File: config.mk
export PLATFORM = ihp-sg13g2
export DESIGN_NAME = pipe_hazard_ctrl
export DESIGN_NICKNAME = d
export VERILOG_FILES = /design/src/rtl/pipe_hazard_ctrl.sv
export SDC_FILE = /design/constraint.sdc
export NUM_CORES = 1
export LEC_CHECK = 0
export ABC_AREA = 1
export BUFFER_PORTS_ARGS = -buffer_cell sg13g2_buf_2
export CAP_MARGIN = 40
export CORE_MARGIN = 20
export CORE_UTILIZATION = 41
export CTS_BUF_LIST = sg13g2_buf_16
export CTS_CLUSTER_DIAMETER = 30
export DETAILED_ROUTE_END_ITERATION = 10
export PLACE_DENSITY = 0.72
export SLEW_MARGIN = 20
export SYNTH_ARGS = -nofsm -noshare
export SYNTH_HDL_FRONTEND = slang
export SYNTH_SLANG_ARGS = --single-unit
File: constraint.sdc
create_clock -name clk -period 1.3 [get_ports clk]
set_clock_uncertainty 0.05 [all_clocks]
set_input_delay 0.065 -clock clk [delete_from_list [all_inputs] [get_ports clk]]
set_output_delay 0.065 -clock clk [all_outputs]
set_load 0.1 [all_outputs]
File: src/rtl/pipe_hazard_ctrl.sv
// Stall/flush controller for the five-stage pipeline: register and mult/div hazards,
// exception/eret redirection, and the mult/div occupancy counter.
module pipe_hazard_ctrl #(
    parameter int MULT_CYCLES = 5,
    parameter int DIV_CYCLES  = 10
) (
    input  logic       clk,
    input  logic       reset,
    input  logic [4:0] d_rs,
    input  logic [4:0] d_rt,
    input  logic [1:0] d_rs_tuse,
    input  logic [1:0] d_rt_tuse,
    input  logic       d_is_md,
    input  logic [4:0] e_wa,
    input  logic [1:0] e_tnew,
    input  logic [4:0] m_wa,
    input  logic [1:0] m_tnew,
    input  logic [1:0] e_md_start,
    input  logic       m_exc_req,
    input  logic       m_eret,
    output logic       freeze_f,
    output logic       freeze_d,
    output logic       flush_d,
    output logic       flush_e,
    output logic       flush_m,
    output logic [1:0] pc_sel,
    output logic       md_busy,
    output logic       md_done
);

    typedef enum logic [1:0] {
        MD_IDLE = 2'd0,
        MD_MULT = 2'd1,
        MD_DIV  = 2'd2
    } md_state_t;

    md_state_t  state_reg, state_next;
    logic [5:0] cnt_reg, cnt_next;

    logic [4:0] src [2];
    logic [1:0] tuse [2];
    logic [1:0] hz_reg_src;
    logic       start_valid;
    logic       busy_int;
    logic       done_int;
    logic       hz_md;
    logic       stall;

    assign src[0]  = d_rs;
    assign src[1]  = d_rt;
    assign tuse[0] = d_rs_tuse;
    assign tuse[1] = d_rt_tuse;

    // One hazard term per source operand; $0 never creates a dependency.
    genvar gi;
    generate
        for (gi = 0; gi < 2; gi++) begin : g_hz
            assign hz_reg_src[gi] = (src[gi] != 5'd0) &&
                                    (((src[gi] == e_wa) && (tuse[gi] < e_tnew)) ||
                                     ((src[gi] == m_wa) && (tuse[gi] < m_tnew)));
        end
    endgenerate

    assign start_valid = (e_md_start == 2'b01) || (e_md_start == 2'b10);
    assign busy_int    = (cnt_reg != 6'd0);
    assign done_int    = (cnt_reg == 6'd1);
    assign hz_md       = d_is_md && (busy_int || start_valid);
    assign stall       = hz_reg_src[0] || hz_reg_src[1] || hz_md;

    always_ff @(posedge clk) begin
        if (!reset) begin
            state_reg <= MD_IDLE;
            cnt_reg   <= 6'd0;
        end else begin
            state_reg <= state_next;
            cnt_reg   <= cnt_next;
        end
    end

    // A start arriving while busy is ignored; a start alongside a flush is squashed.
    always_comb begin
        state_next = state_reg;
        cnt_next   = cnt_reg;
        case (state_reg)
            MD_IDLE: begin
                if (start_valid && !m_exc_req && !m_eret) begin
                    if (e_md_start == 2'b01) begin
                        state_next = MD_MULT;
                        cnt_next   = 6'(MULT_CYCLES);
                    end else begin
                        state_next = MD_DIV;
                        cnt_next   = 6'(DIV_CYCLES);
                    end
                end
            end
            MD_MULT, MD_DIV: begin
                if (cnt_reg <= 6'd1) begin
                    state_next = MD_IDLE;
                    cnt_next   = 6'd0;
                end else begin
                    cnt_next = cnt_reg - 6'd1;
                end
            end
            default: begin
                state_next = MD_IDLE;
                cnt_next   = 6'd0;
            end
        endcase
    end

    always_comb begin
        freeze_f = 1'b0;
        freeze_d = 1'b0;
        flush_d  = 1'b0;
        flush_e  = 1'b0;
        flush_m  = 1'b0;
        pc_sel   = 2'b00;
        md_busy  = 1'b0;
        md_done  = 1'b0;
        if (reset) begin
            md_busy = busy_int;
            md_done = done_int;
            if (m_exc_req) begin
                flush_d = 1'b1;
                flush_e = 1'b1;
                flush_m = 1'b1;
                pc_sel  = 2'b01;
            end else if (m_eret) begin
                flush_d = 1'b1;
                flush_e = 1'b1;
                flush_m = 1'b1;
                pc_sel  = 2'b10;
            end else if (stall) begin
                freeze_f = 1'b1;
                freeze_d = 1'b1;
                flush_e  = 1'b1;
            end
        end
    end

endmodule
File: ihp-sg13g2_excerpts/config.mk
# Some lines of ihp-sg13g2/config.mk
# The design's config.mk overrides what is set with ?=.
export DONT_USE_CELLS += \
sg13g2_lgcp_1 \
sg13g2_sighold \
sg13g2_slgcp_1 \
sg13g2_dfrbp_2
export IO_PLACER_V ?= Metal2
export IO_PLACER_H ?= Metal3
export MIN_ROUTING_LAYER    ?= Metal2
export MAX_ROUTING_LAYER    ?= Metal5
File: ihp-sg13g2_excerpts/tech.lef
# Some lines of ihp-sg13g2/lef/sg13g2_tech.lef
LAYER Metal2
  TYPE ROUTING ;
  DIRECTION VERTICAL ;
  PITCH 0.48 ;
  WIDTH 0.20 ;
END Metal2
LAYER Metal3
  TYPE ROUTING ;
  DIRECTION HORIZONTAL ;
  PITCH 0.42 ;
  WIDTH 0.20 ;
END Metal3
LAYER Metal4
  TYPE ROUTING ;
  DIRECTION VERTICAL ;
  PITCH 0.48 ;
  WIDTH 0.20 ;
END Metal4
LAYER Metal5
  TYPE ROUTING ;
  DIRECTION HORIZONTAL ;
  PITCH 0.42 ;
  WIDTH 0.20 ;
END Metal5
# Some lines of ihp-sg13g2/lef/sg13g2_stdcell.lef
SITE CoreSite
  CLASS CORE ;
  SIZE 0.48 BY 3.78 ;
END CoreSite
File: ihp-sg13g2_excerpts/setRC.tcl
# Some lines of ihp-sg13g2/setRC.tcl
# Resistance in kohm and capacitance in pF, per um of wire. Final timing uses extracted values instead.
set_layer_rc -layer Metal2 -resistance 2.53519E-03 -capacitance 1.69121E-04
set_layer_rc -layer Metal3 -resistance 1.54329E-03 -capacitance 1.82832E-04
set_layer_rc -layer Metal4 -resistance 6.31424E-04 -capacitance 1.66454E-04
set_layer_rc -layer Metal5 -resistance 6.84051E-04 -capacitance 8.57431E-05
set_wire_rc -signal -resistance 2.07259E-03 -capacitance 1.73072E-04
set_wire_rc -clock -resistance 2.48603E-03 -capacitance 1.44812E-04
File: ihp-sg13g2_excerpts/cells.lib
/* Excerpt of the cell library that the flow read, with its values unchanged. Cells: for some kinds
   of gate, the type with the most total area after synthesis (run 1). It also covers part of the
   worst setup path after layout (run 1). Some of that path's arcs have their delay table, with only
   the index points near the path's slews and loads. Everything else is left out. */
/* ihp-sg13g2/lib/sg13g2_stdcell_typ_1p20V_25C.lib */
library (sg13g2_stdcell_typ_1p20V_25C) {
  delay_model : table_lookup;
  capacitive_load_unit (1,pf);
  leakage_power_unit : "1pW";
  time_unit : "1ns";
  voltage_unit : "1V";
  input_threshold_pct_fall : 50;
  input_threshold_pct_rise : 50;
  nom_temperature : 25;
  nom_voltage : 1.2;
  output_threshold_pct_fall : 50;
  output_threshold_pct_rise : 50;
  slew_lower_threshold_pct_fall : 20;
  slew_lower_threshold_pct_rise : 20;
  slew_upper_threshold_pct_fall : 80;
  slew_upper_threshold_pct_rise : 80;
  operating_conditions (sg13g2_stdcell_typ_1p20V_25C) {
    process : 1;
    temperature : 25;
    voltage : 1.2;
  }
  lu_table_template (TIMING_DELAY_7x7ds1) {
    variable_1 : input_net_transition;
    variable_2 : total_output_net_capacitance;
  }
  cell (sg13g2_dfrbpq_1) {
    area : 48.9888;
    cell_leakage_power : 510.516;
    pin (Q) {
      direction : "output";
      function : "IQ";
      timing () {
        related_pin : "CLK";
        timing_sense : non_unate;
        timing_type : rising_edge;
        cell_fall (TIMING_DELAY_7x7ds1) {
          index_1 ("0.0186, 0.0966");
          index_2 ("0.001, 0.0234, 0.039");
          values ( \
            "0.154285, 0.209118, 0.243731", \
            "0.191894, 0.246853, 0.281603" \
          );
        }
      }
    }
    pin (CLK) {
      direction : "input";
      capacitance : 0.00276968;
    }
    pin (D) {
      direction : "input";
      capacitance : 0.00141962;
    }
    pin (RESET_B) {
      direction : "input";
      capacitance : 0.00508666;
    }
    ff (IQ,IQN) {
      clear : "RESET_B'";
      clocked_on : "CLK";
      next_state : "D";
    }
  }
  cell (sg13g2_inv_2) {
    area : 7.2576;
    pin (Y) {
      direction : "output";
      function : "!(A)";
      timing () {
        related_pin : "A";
        timing_sense : negative_unate;
        timing_type : combinational;
        cell_fall (TIMING_DELAY_7x7ds1) {
          index_1 ("0.0186, 0.0966");
          index_2 ("0.001, 0.0468, 0.078");
          values ( \
            "0.0173028, 0.0716669, 0.106156", \
            "0.0342181, 0.117249, 0.15504" \
          );
        }
      }
    }
    pin (A) {
      direction : "input";
      capacitance : 0.00567488;
    }
  }
  cell (sg13g2_nand2_1) {
    area : 7.2576;
    cell_leakage_power : 81.2456;
    pin (Y) {
      direction : "output";
      function : "!(A*B)";
      timing () {
        related_pin : "B";
        timing_sense : negative_unate;
        timing_type : combinational;
        cell_fall (TIMING_DELAY_7x7ds1) {
          index_1 ("0.0966, 0.174");
          index_2 ("0.001, 0.0234");
          values ( \
            "0.0596944, 0.16506", \
            "0.0739712, 0.196359" \
          );
        }
      }
    }
    pin (A) {
      direction : "input";
      capacitance : 0.00288593;
    }
    pin (B) {
      direction : "input";
      capacitance : 0.00297812;
    }
  }
  cell (sg13g2_nor3_2) {
    area : 16.3296;
    pin (Y) {
      direction : "output";
      function : "!(A+B+C)";
      timing () {
        related_pin : "A";
        timing_sense : negative_unate;
        timing_type : combinational;
        cell_rise (TIMING_DELAY_7x7ds1) {
          index_1 ("0.0186, 0.0966, 0.174");
          index_2 ("0.001, 0.0468, 0.078");
          values ( \
            "0.0698204, 0.274513, 0.411829", \
            "0.0948904, 0.301871, 0.439684", \
            "0.109775, 0.323608, 0.461461" \
          );
        }
      }
    }
    pin (A) {
      direction : "input";
      capacitance : 0.00575969;
    }
    pin (B) {
      direction : "input";
      capacitance : 0.0057518;
    }
    pin (C) {
      direction : "input";
      capacitance : 0.00557185;
    }
  }
  cell (sg13g2_xnor2_1) {
    area : 14.5152;
    cell_leakage_power : 194.767;
    pin (Y) {
      direction : "output";
      function : "!(A^B)";
    }
    pin (A) {
      direction : "input";
      capacitance : 0.00562179;
    }
    pin (B) {
      direction : "input";
      capacitance : 0.00508831;
    }
  }
}
; Cells and area after synthesis (run 1), for the excerpt's cell types
[synth_cells_by_type]
columns = cell, count, total_area_um2
row1 = dfrbpq_1, 8, 391.9
row2 = nand2_1, 45, 326.6
row3 = xnor2_1, 14, 203.2
row4 = nor3_2, 3, 49.0
row5 = inv_2, 3, 21.8
row6 = other types (18), 92, 772.9
row7 = total, 165, 1765.4

; Slew, load and delay along the final worst setup path (run 1)
; With extracted wires. A load is pins plus wire; the timer also models wire resistance, so a delay can differ from the table's value at that load.
[layout_launch]
kind = flip-flop to output port
launch_clock_arrival_ns = 0.1160
[layout_arcs]
columns = cell, pins, edge_in_out, input_wire_delay_ns, input_transition_ns, load_pF, arc_delay_ns, out_arrival_ns
row1 = dfrbpq_1, CLK -> Q, rise -> fall, 0.0000, 0.0181, 0.0189, 0.1975, 0.3135
row2 = nor3_2, A -> Y, fall -> rise, 0.0004, 0.0657, 0.0126, 0.1373, 0.4512
row3 = nand2_2, A -> Y, rise -> fall, 0.0002, 0.1168, 0.0127, 0.0843, 0.5357
row4 = nor2_2, B -> Y, fall -> rise, 0.0001, 0.0632, 0.0099, 0.0728, 0.6086
row5 = inv_2, A -> Y, rise -> fall, 0.0001, 0.0631, 0.0117, 0.0434, 0.6520
row6 = o21ai_1, A2 -> Y, fall -> rise, 0.0001, 0.0304, 0.0077, 0.1105, 0.7626
row7 = nand2_1, B -> Y, rise -> fall, 0.0001, 0.1104, 0.0033, 0.0732, 0.8359
row8 = nor2b_1, A -> Y, fall -> rise, 0.0000, 0.0406, 0.0070, 0.0780, 0.9139
row9 = nor3_2, B -> Y, rise -> fall, 0.0001, 0.0765, 0.0115, 0.0616, 0.9755
row10 = buf_4, A -> X, fall -> fall, 0.0002, 0.0481, 0.1030, 0.1456, 1.1213
[layout_path_end]
t_arrival_ns = 1.1227
required_ns = 1.1850
path_slack_ns = 0.0623

==> results.py, run 1 <==
metrics = {
    "timing": {
        "fanout_violations": 0,
        "rsz0062_at_grt": "no",
        "setup_violations": 0,
        "timing.setup.tns_ps": 0,
        "max_freq_mhz": 808.0,
        "tightest_slew_ps": 220.8,
        "period_share": 0.9521,
        "hold_viol_final": 0,
        "fin_crit_ps": 1238,
        "slew_headroom": 0.9120,
        "maxSlewViolCount": 0,
    },
    "floorplanning": {
        "rows": 16,
        "n_tap_cell": 0,
        "die_y_microns": 105.6,
        "coreArea_sq_um": 3948,
        "io_pins": 44,
        "initial_utilization": 0.4472,
        "fp.dieW_microns": 105.6,
        "die_area_sq_um": 11160,
    },
    "yosys": {
        "yosysTopAreaCell": "dfrbpq_1",
        "ys_ff_latch": 8,
        "yosys_warnings": 1,
        "synth_cells": 165,
        "synth_seq_area_share": 0.2220,
        "yosysTopAreaCellShare": 0.2220,
        "synth_commonest_cells": "nand2_1 (45), nor2_1 (21), inv_1 (19)",
        "netlist_area_sq_um": 1765,
        "synth_most_common_cell": "nand2_1",
        "ys_types": 23,
        "synth-main-ff-cell": "dfrbpq_1",
        "avgSynthCellArea_sq_um": 10.70,
        "synth.area.top_cells": "dfrbpq_1 (22%), nand2_1 (18%), xnor2_1 (12%), nor2_1 (8.6%), inv_1 (5.9%)",
    },
    "worst_setup_path": {
        "worstPathMaxFanout": 3,
        "timing.rr.start": "cnt_reg[2]",
        "cp.required_ps": 1190,
        "startpoint": "cnt_reg[2]",
        "path_class": "register to output port",
        "crit_arrival_ps": 1120,
        "cp-end-kind": "output port",
        "critPathLaunchType": "register",
    },
    "cells_and_area": {
        "drive_gt1_frac": 0.2922,
        "n_antenna_cell": 0,
        "instances_no_fill": 219,
        "area_growth_pct": 34.63,
        "largest_register_ffs": 6,
        "fin_nets": 255,
        "postLayoutCellArea_sq_um": 2377,
    },
    "clock_tree": {
        "cts_buffers": 3,
        "root_buffer": "buf_16",
        "clkTransAtPathRegs_ps": 20,
        "cts_buffer_depth": 2,
        "cts_tree": "done",
        "clock_sinks": 8,
        "clock_latency_ps": 120,
        "cts_hold_buf": 0,
        "htreeDepth": 1,
    },
    "detailed_routing": {
        "postRouteAntennaNets": 0,
        "drc": 0,
        "drt-initial-drc-count": 35,
        "via_per_inst": 5.187,
        "vias": 1136,
        "drtPass1Iterations": 4,
        "detail_route.wirelength_microns": 4538,
        "avgRoutedWirePerCell_microns": 20.72,
    },
    "place": {
        "placedInstanceArea_sq_um": 2212,
        "dp_hpwl_microns": 4069,
        "port_buffers": 43,
        "dp_cells": 214,
        "gp_congestion": 0.6139,
    },
    "global_routing": {
        "overflow": 0,
        "grt_usage": 0.05863,
        "grt_max_degree": 8,
        "antenna_found_initial": 0,
        "grt_pass1_vias": 1189,
        "grt_pass1_wl_microns": 7135,
    },
    "power_and_ir_drop": {
        "power_density_nw_per_um2": 753.5,
        "ir_worst_vdd_mv": 8.132,
        "leakagePower_uw": 0.1086,
    },
    "run": {
        "cap_viol_max_count": 0,
    },
    "status": {
        "status": "completed",
    },
    "worst_hold_path": {
        "min_path_type": "input pin to register",
        "min_from": "reset",
    },
}
[layout make-up]
cell class              instances  area [sq um]
fillers                       243          1571
flip-flops and latches          8         393.7
multi-input cells             132          1237
inverters                      22         125.2
repair buffers                 45         420.9
tie cells                       8         58.06
clock inverters                 1         5.443
clock buffers                   3         136.1
[per-layer routing]
metal | vias to the layer above | track usage | wire length [microns] | share of wire
Metal1 | 611 | - | - | -
Metal5 | - | 0 | 0 | 0
Metal4 | 0 | 0 | 120 | 0.026
Metal2 | 495 | 0.1530 | 2445 | 0.54
Metal3 | 30 | 0.08992 | 1972 | 0.43
[critical path, cell delays in order, from the launching register on]
cell	delay, ps
dfrbpq_1	200
nor3_2	140
nand2_2	80
nor2_2	70
inv_2	40
o21ai_1	110
nand2_1	70
nor2b_1	80
nor3_2	60
buf_4	150
[layout by cell type (no fill, tap or decap), types with 3 or more instances in the layout]
cell type / instances
o21ai_1: 7
nor2b_1: 4
nor3_2: 4
dfrbpq_1: 7
nor2_2: 6
xnor2_1: 14
nand3_1: 6
tiehi: 8
a21oi_1: 5
buf_16: 3
xor2_1: 5
buf_2: 40
nor2_1: 20
nor3_1: 3
nand2b_1: 4
buf_4: 3
inv_1: 20
nand2_1: 45
inv_2: 3
[report_power, final]
group | total [uW] | internal [uW] | switching, uW
Sequential | 530 | 469 | 61.6
Clock | 418 | 337 | 81.0
Combinational | 842 | 299 | 543
Total | 1790 | 1100 | 686
[final timing paths]
| check | cells past startpoint | to | slack (ps) |
|---|---|---|---|
| min reg2reg | 2 | cnt_reg[5] | 260 |
| min | 3 | cnt_reg[3] | 120 |
| max | 9 | freeze_d | 60 |
| max reg2reg | 7 | state_reg[1] | 220 |
[stage by stage]
stage                     hold WS [ps]  utilization  setup WS, ps  power, uW
after floorplan                  102.1            -        -128.6       1153
after global placement           231.9       0.5602         189.3       1303
after detailed placement         238.8       0.5602         133.0       1344
after CTS                        119.0       0.5960         1.231       1773
after global routing             130.7       0.6020         2.198       1883
final                            120.6       0.6020         62.32       1791
[kinds of logic (layout without fill, tap and decap cells)]
kind of cell | count (synthesis) | after routing | synth area share
AO/OA/AOI/OAI | 13 | 13 | 0.06781
XOR/XNOR | 19 | 19 | 0.1562
buffers and inverters | 24 | 71 | 0.07914
flip-flops | 8 | 8 | 0.2220
other | 1 | 8 | 0.004111
AND/OR/NAND/NOR | 100 | 100 | 0.4707
[what timing repair did]
action	in CTS	in global routing
setup endpoints to repair	0	3
setup buffers	0	1
resized for setup	0	3
(Power assumes the default switching activity.)
==> run 2, diff against run 1 <==
--- a/config.mk
+++ b/config.mk
@@ -5,14 +5,13 @@
 export SDC_FILE = /design/constraint.sdc
 export NUM_CORES = 1
 export LEC_CHECK = 0
-export ABC_AREA = 1
 export BUFFER_PORTS_ARGS = -buffer_cell sg13g2_buf_2
 export CAP_MARGIN = 40
-export CORE_MARGIN = 20
-export CORE_UTILIZATION = 41
+export CORE_AREA = 20 20 83 86
 export CTS_BUF_LIST = sg13g2_buf_16
 export CTS_CLUSTER_DIAMETER = 30
 export DETAILED_ROUTE_END_ITERATION = 10
+export DIE_AREA = 0 0 103 106
 export PLACE_DENSITY = 0.72
 export SLEW_MARGIN = 20
 export SYNTH_ARGS = -nofsm -noshare
==> run 2 against run 1 <==
The flow now finishes with violations (setup timing). Die area shrank 2.1%. Hold slack lost 13 ps. Cell area shrank 3.4%. Sequential share of layout area grew 0.73 points. Area after synthesis shrank 13%. Power shrank 13%. Register-to-register slack lost 40 ps. Worst setup slack lost 130 ps. Wire length shrank 4.4%. Critical path depth shrank 1. Fmax shrank 9.6%. Combinational power shrank 20%. Largest cell class unchanged. Highest routed layer unchanged.
==> results.py, run 2 <==
metrics = {
    "status": {
        "status": "complete, but fails checks",
        "violations": "setup timing",
    },
    "worst_setup_path": {
        "crit_arrival_ps": 1250,
        "reg2reg_depth": 7,
        "timing.rr.start": "cnt_reg[2]",
        "cp.required_ps": 1190,
        "path_class": "register to output port",
        "r2r-end": "cnt_reg[4]",
        "critPathLaunchType": "register",
        "worstPathMaxFanout": 2,
        "cp-end-kind": "output port",
        "r2r_slack_ps": 180,
    },
    "cells_and_area": {
        "fin_nets": 225,
        "instances_no_fill": 188,
        "largest_register_ffs": 6,
        "drive_gt1_frac": 0.2979,
        "layout_commonest_cell": "buf_2",
        "area_growth_pct": 49.12,
        "final_cell_mix": "buf_2 (40), inv_1 (12), xnor2_1 (12), buf_1 (12), o21ai_1 (11)",
        "n_antenna_cell": 0,
    },
    "yosys": {
        "synth_commonest_cells": "inv_1 (12), xnor2_1 (12), o21ai_1 (11)",
        "synth_cells": 124,
        "ys_ff_latch": 8,
        "netlist_area_sq_um": 1540,
        "yosysTopAreaCellShare": 0.2544,
        "ys_types": 21,
        "yosys_warnings": 1,
        "yosysTopAreaCell": "dfrbpq_1",
        "avgSynthCellArea_sq_um": 12.42,
        "synth_seq_area_share": 0.2544,
        "synth-main-ff-cell": "dfrbpq_1",
        "synth.area.top_cells": "dfrbpq_1 (25%), xnor2_1 (11%), xor2_1 (9.4%), o21ai_1 (6.5%), a21oi_1 (5.3%)",
    },
    "floorplanning": {
        "fp.dieW_microns": 103,
        "rows": 16,
        "coreArea_sq_um": 3774,
        "initial_utilization": 0.4082,
        "die_y_microns": 106,
        "io_pins": 44,
        "n_tap_cell": 0,
        "die_area_sq_um": 10920,
    },
    "timing": {
        "finalWorstSetupSlack_ps": -69.06,
        "hold_ws_ps": 107.9,
        "hold_viol_final": 0,
        "max_freq_mhz": 730.4,
        "tightest_slew_ps": 306.7,
        "fin_crit_ps": 1369,
        "rsz0062_at_grt": "yes",
        "slew_headroom": 0.8777,
        "fanout_violations": 0,
        "setup_violations": 3,
        "maxSlewViolCount": 0,
        "period_share": 1.053,
    },
    "worst_hold_path": {
        "min_from": "reset",
        "min_path_type": "input pin to register",
        "hold_end": "state_reg[1]",
        "hold_depth": 3,
    },
    "global_routing": {
        "antenna_found_initial": 0,
        "grt_max_degree": 8,
        "grt_usage": 0.05953,
        "grt_pass1_vias": 1127,
        "overflow": 0,
        "grt_pass1_wl_microns": 7063,
    },
    "detailed_routing": {
        "drc": 0,
        "detail_route.wirelength_microns": 4340,
        "postRouteAntennaNets": 0,
        "dr_wl_metal3_microns": 2126,
        "wl_metal4_microns": 132,
        "vias": 1072,
        "drtPass1Iterations": 4,
        "via_per_inst": 5.702,
        "drt-initial-drc-count": 46,
        "avgRoutedWirePerCell_microns": 23.09,
        "drt-metal2-wl_microns": 2081,
    },
    "clock_tree": {
        "cts_buffers": 3,
        "cts_buffer_depth": 2,
        "clock_sinks": 8,
        "cts_tree": "done",
        "clock_latency_ps": 120,
        "htreeDepth": 1,
        "cts_hold_buf": 0,
        "root_buffer": "buf_16",
        "clkTransAtPathRegs_ps": 20,
    },
    "power_and_ir_drop": {
        "ir_worst_vdd_mv": 3.038,
        "leakagePower_uw": 0.1075,
        "power_density_nw_per_um2": 675.9,
    },
    "run": {
        "cap_viol_max_count": 0,
    },
    "place": {
        "dp_cells": 177,
        "gp_congestion": 0.6116,
        "dp_hpwl_microns": 3624,
        "port_buffers": 43,
    },
}
-- run 2: cell types whose count changed after synthesis, sizes merged, moves of 5 or more --
cell,previous run,this run
inv,22,12
nand2,47,8
nand3,6,0
nor2,26,10
nor4,2,8
xor2,5,10
-- run 2: cell type report --
| class | count | area [sq um] |
|---|---|---|
| Tie cell | 8 | 58.06 |
| Sequential cell | 8 | 397.4 |
| Multi-Input combinational cell | 101 | 1096 |
| Inverter | 12 | 65.32 |
| Timing Repair Buffer | 56 | 544.3 |
| Clock buffer | 3 | 136.1 |
| Fill cell | 218 | 1477 |
-- run 2: how the worst max path moves through the flow --
stage               start       end  slack (ps)
3_5_place_dp   cnt_reg[2]   flush_e         -50
4_1_cts        cnt_reg[2]  freeze_d         -80
6_report       cnt_reg[2]   flush_e         -70
5_1_grt        cnt_reg[2]   flush_e        -150
3_3_place_gp      d_rt[1]  freeze_f          10
2_1_floorplan     e_wa[1]  freeze_f        -420
-- run 2: per-stage QoR --
stage                     worst slack (ps)  TNS [ps]    util  power [uW]  area [sq um]
after floorplan                     -416.6    -658.7       -       859.3          1622
after global placement               12.94         0  0.5423        1020          2047
after detailed placement            -54.12    -63.57  0.5423        1036          2047
after CTS                           -80.32    -193.3  0.6005        1536          2266
after global routing                -148.4    -387.7  0.6087        1646          2297
final                               -69.06    -172.0  0.6087        1552          2297
-- run 2: power breakdown --
group / switching (uW) / internal (uW)
Clock: 88.7 / 335
Combinational: 411 / 262
Sequential: 31.6 / 424
-- run 2: timing repair --
action,CTS,global route
setup buffers,9,1
pin swaps,4,1
endpoints found under the setup margin,3,4
gates resized for setup,5,6
-- run 2: worst max-delay path: stages, from the launching register on --
cell and delay (ps):
dfrbpq_2 180, nor4_2 170, and2_1 130, and2_1 110
nand2_2 50, a221oi_1 180, buf_1 130, a21oi_2 70
buf_8 130
-- run 2: cell families after synthesis --
logic type | Yosys count | synth area share
and+or+nand+nor | 53 | 0.3169
AOI/OAI and AO/OA | 26 | 0.1648
xor gates and xnor gates | 22 | 0.2073
buffers and inverters | 14 | 0.05183
DFF | 8 | 0.2544
other | 1 | 0.004712
-- run 2: layer usage --
metal | global-route usage | share of wire
Metal5 | 0 | 0
Metal4 | 0 | 0.030
Metal3 | 0.09974 | 0.49
Metal2 | 0.1448 | 0.48
==> run 3, diff against run 2 <==
--- a/config.mk
+++ b/config.mk
@@ -13,6 +13,7 @@
 export DETAILED_ROUTE_END_ITERATION = 10
 export DIE_AREA = 0 0 103 106
 export PLACE_DENSITY = 0.72
+export SETUP_SLACK_MARGIN = 0.2
 export SLEW_MARGIN = 20
 export SYNTH_ARGS = -nofsm -noshare
 export SYNTH_HDL_FRONTEND = slang
==> run 3 against run 2 <==
The flow still finishes with violations (setup timing). Cell area is 4.8% higher. Clock power is 1% lower. Global-route usage is 0.19 points lower. Power is 7.1% higher. Sequential power is 1% lower. Non-clock buffer count is 1 lower. Hold slack better by 3.0 ps. Sequential share of layout area is 0.95 points lower. Critical endpoint is now freeze_f. Largest cell class unchanged. Highest routed layer unchanged.
==> results.py, run 3 (synthesis results as in run 2) <==
metrics = {
    "clock_tree": {
        "root_buffer": "buf_16",
        "htreeDepth": 1,
        "clock_sinks": 8,
        "cts_buffers": 3,
        "cts_tree": "done",
        "clkTransAtPathRegs_ps": 20,
        "cts_buffer_depth": 2,
        "clock_latency_ps": 120,
        "cts_hold_buf": 0,
    },
    "detailed_routing": {
        "drt-initial-drc-count": 68,
        "avgRoutedWirePerCell_microns": 22.93,
        "drc": 0,
        "vias": 1068,
        "drtPass1Iterations": 4,
        "via_per_inst": 5.711,
        "detail_route.wirelength_microns": 4288,
        "postRouteAntennaNets": 0,
    },
    "cells_and_area": {
        "largest_register_ffs": 6,
        "fin_nets": 224,
        "n_antenna_cell": 0,
        "ff_latch_area_sq_um": 393.7,
        "drive_gt1_frac": 0.3369,
        "postLayoutCellArea_sq_um": 2408,
        "multi_input_area_sq_um": 1114,
        "final_cell_mix": "buf_2 (43), inv_1 (12), xnor2_1 (12), o21ai_1 (11), xor2_1 (10)",
        "layout_commonest_cell": "buf_2",
        "area_growth_pct": 56.30,
        "fillCellCount": 207,
    },
    "timing": {
        "tightest_slew_ps": 354.7,
        "hold_viol_final": 0,
        "max_freq_mhz": 751.0,
        "rsz0062_at_grt": "yes",
        "finalWorstSetupSlack_ps": -31.51,
        "period_share": 1.024,
        "fanout_violations": 0,
        "hold_ws_ps": 110.9,
        "slew_headroom": 0.8585,
        "fin_crit_ps": 1332,
        "timing.setup.tns_ps": -68.15,
        "setup_violations": 3,
        "maxSlewViolCount": 0,
    },
    "floorplanning": {
        "io_pins": 44,
        "die_y_microns": 106,
        "n_tap_cell": 0,
        "rows": 16,
        "die_area_sq_um": 10920,
        "fp.dieW_microns": 103,
        "initial_utilization": 0.4082,
        "coreArea_sq_um": 3774,
    },
    "worst_hold_path": {
        "min_path_type": "input pin to register",
        "min_from": "reset",
    },
    "worst_setup_path": {
        "path_buf_inv": 3,
        "path_class": "register to output port",
        "critPathTopFamily": "simple AND/OR/NAND/NOR gates",
        "worstPathMaxFanout": 2,
        "cp.required_ps": 1190,
        "startpoint": "cnt_reg[1]",
        "cp-end-kind": "output port",
        "timing.rr.start": "cnt_reg[1]",
        "cpMaxStageDelayCell": "dfrbpq_1",
        "slowest_delay_ps": 170,
        "critPathLaunchType": "register",
        "crit_chain": "nor4_2 > and2_1 > and2_1 > nand2_1 > a221oi_1 > buf_2 > nor4_2 > buf_2 > buf_16",
        "crit_arrival_ps": 1220,
    },
    "power_and_ir_drop": {
        "power_density_nw_per_um2": 690.7,
        "ir_worst_vdd_mv": 4.615,
        "finalPower_uw": 1663,
        "leakagePower_uw": 0.1041,
    },
    "global_routing": {
        "grt_pass1_wl_microns": 6890,
        "overflow": 0,
        "grt_usage": 0.05761,
        "grt_max_degree": 8,
        "grt_pass1_vias": 1089,
        "antenna_found_initial": 0,
    },
    "status": {
        "status": "complete, but fails checks",
        "violations": "setup timing",
    },
    "place": {
        "port_buffers": 43,
        "gp_congestion": 0.6024,
        "pre_cts_slack_ps": 13.98,
        "placedInstanceArea_sq_um": 2148,
        "dp_hpwl_microns": 3784,
    },
    "run": {
        "cap_viol_max_count": 0,
    },
}
## run 3: cell count changes in the layout (fill, tap and decap cells not counted), sizes merged
| cell | previous run | this run |
|---|---|---|
| buf | 59 | 58 |
## run 3: routing by layer
metal / up-vias / wire (microns) / track usage
Metal5: - / 0 / 0
Metal2: 468 / 2232 / 0.1568
Metal1: 549 / - / -
Metal4: 0 / 283 / 0
Metal3: 51 / 1773 / 0.08460
## run 3: where the power goes
| part | total [uW] | switching, uW | internal [uW] |
|---|---|---|---|
| Combinational | 795 | 435 | 361 |
| Clock | 418 | 83.3 | 335 |
| Sequential | 450 | 28.5 | 421 |
| Total | 1660 | 546 | 1120 |
## run 3: final timing paths
check,endpoint,slack (ps),cells after the start
setup / recovery,freeze_f,-30,9
hold / removal,state_reg[1],110,3
setup reg to reg,cnt_reg[0],90,10
hold reg to reg,cnt_reg[5],220,1
## run 3: cell type report
class,count,share of cell area
Sequential cell,8,0.1635
Tie cell,8,0.02411
Inverter,12,0.02713
Multi-Input combinational cell,101,0.4627
Clock buffer,3,0.05652
Timing Repair Buffer,55,0.2660
## run 3: repair_timing
item	4_1_cts	5_1_grt
setup endpoints to repair	4	10
gates resized for setup	8	5
pin swaps	6	5
gates cloned	0	0
setup buffers	6	0
## run 3: worst register-to-register path, stage delays in order (launching register included)
cell and delay, ps:
dfrbpq_1 170, nor4_2 160, and2_1 130, and2_1 100
buf_1 70, buf_2 80, buf_8 70, buf_8 60
nor2_2 40, a21oi_1 90, nor2_1 50
## run 3: metrics by stage
stage                       util  cells
after floorplan                -    131
after global placement    0.5692    178
after detailed placement  0.5692    178
after CTS                 0.6279    187
after global routing      0.6380    187
final                     0.6380    187
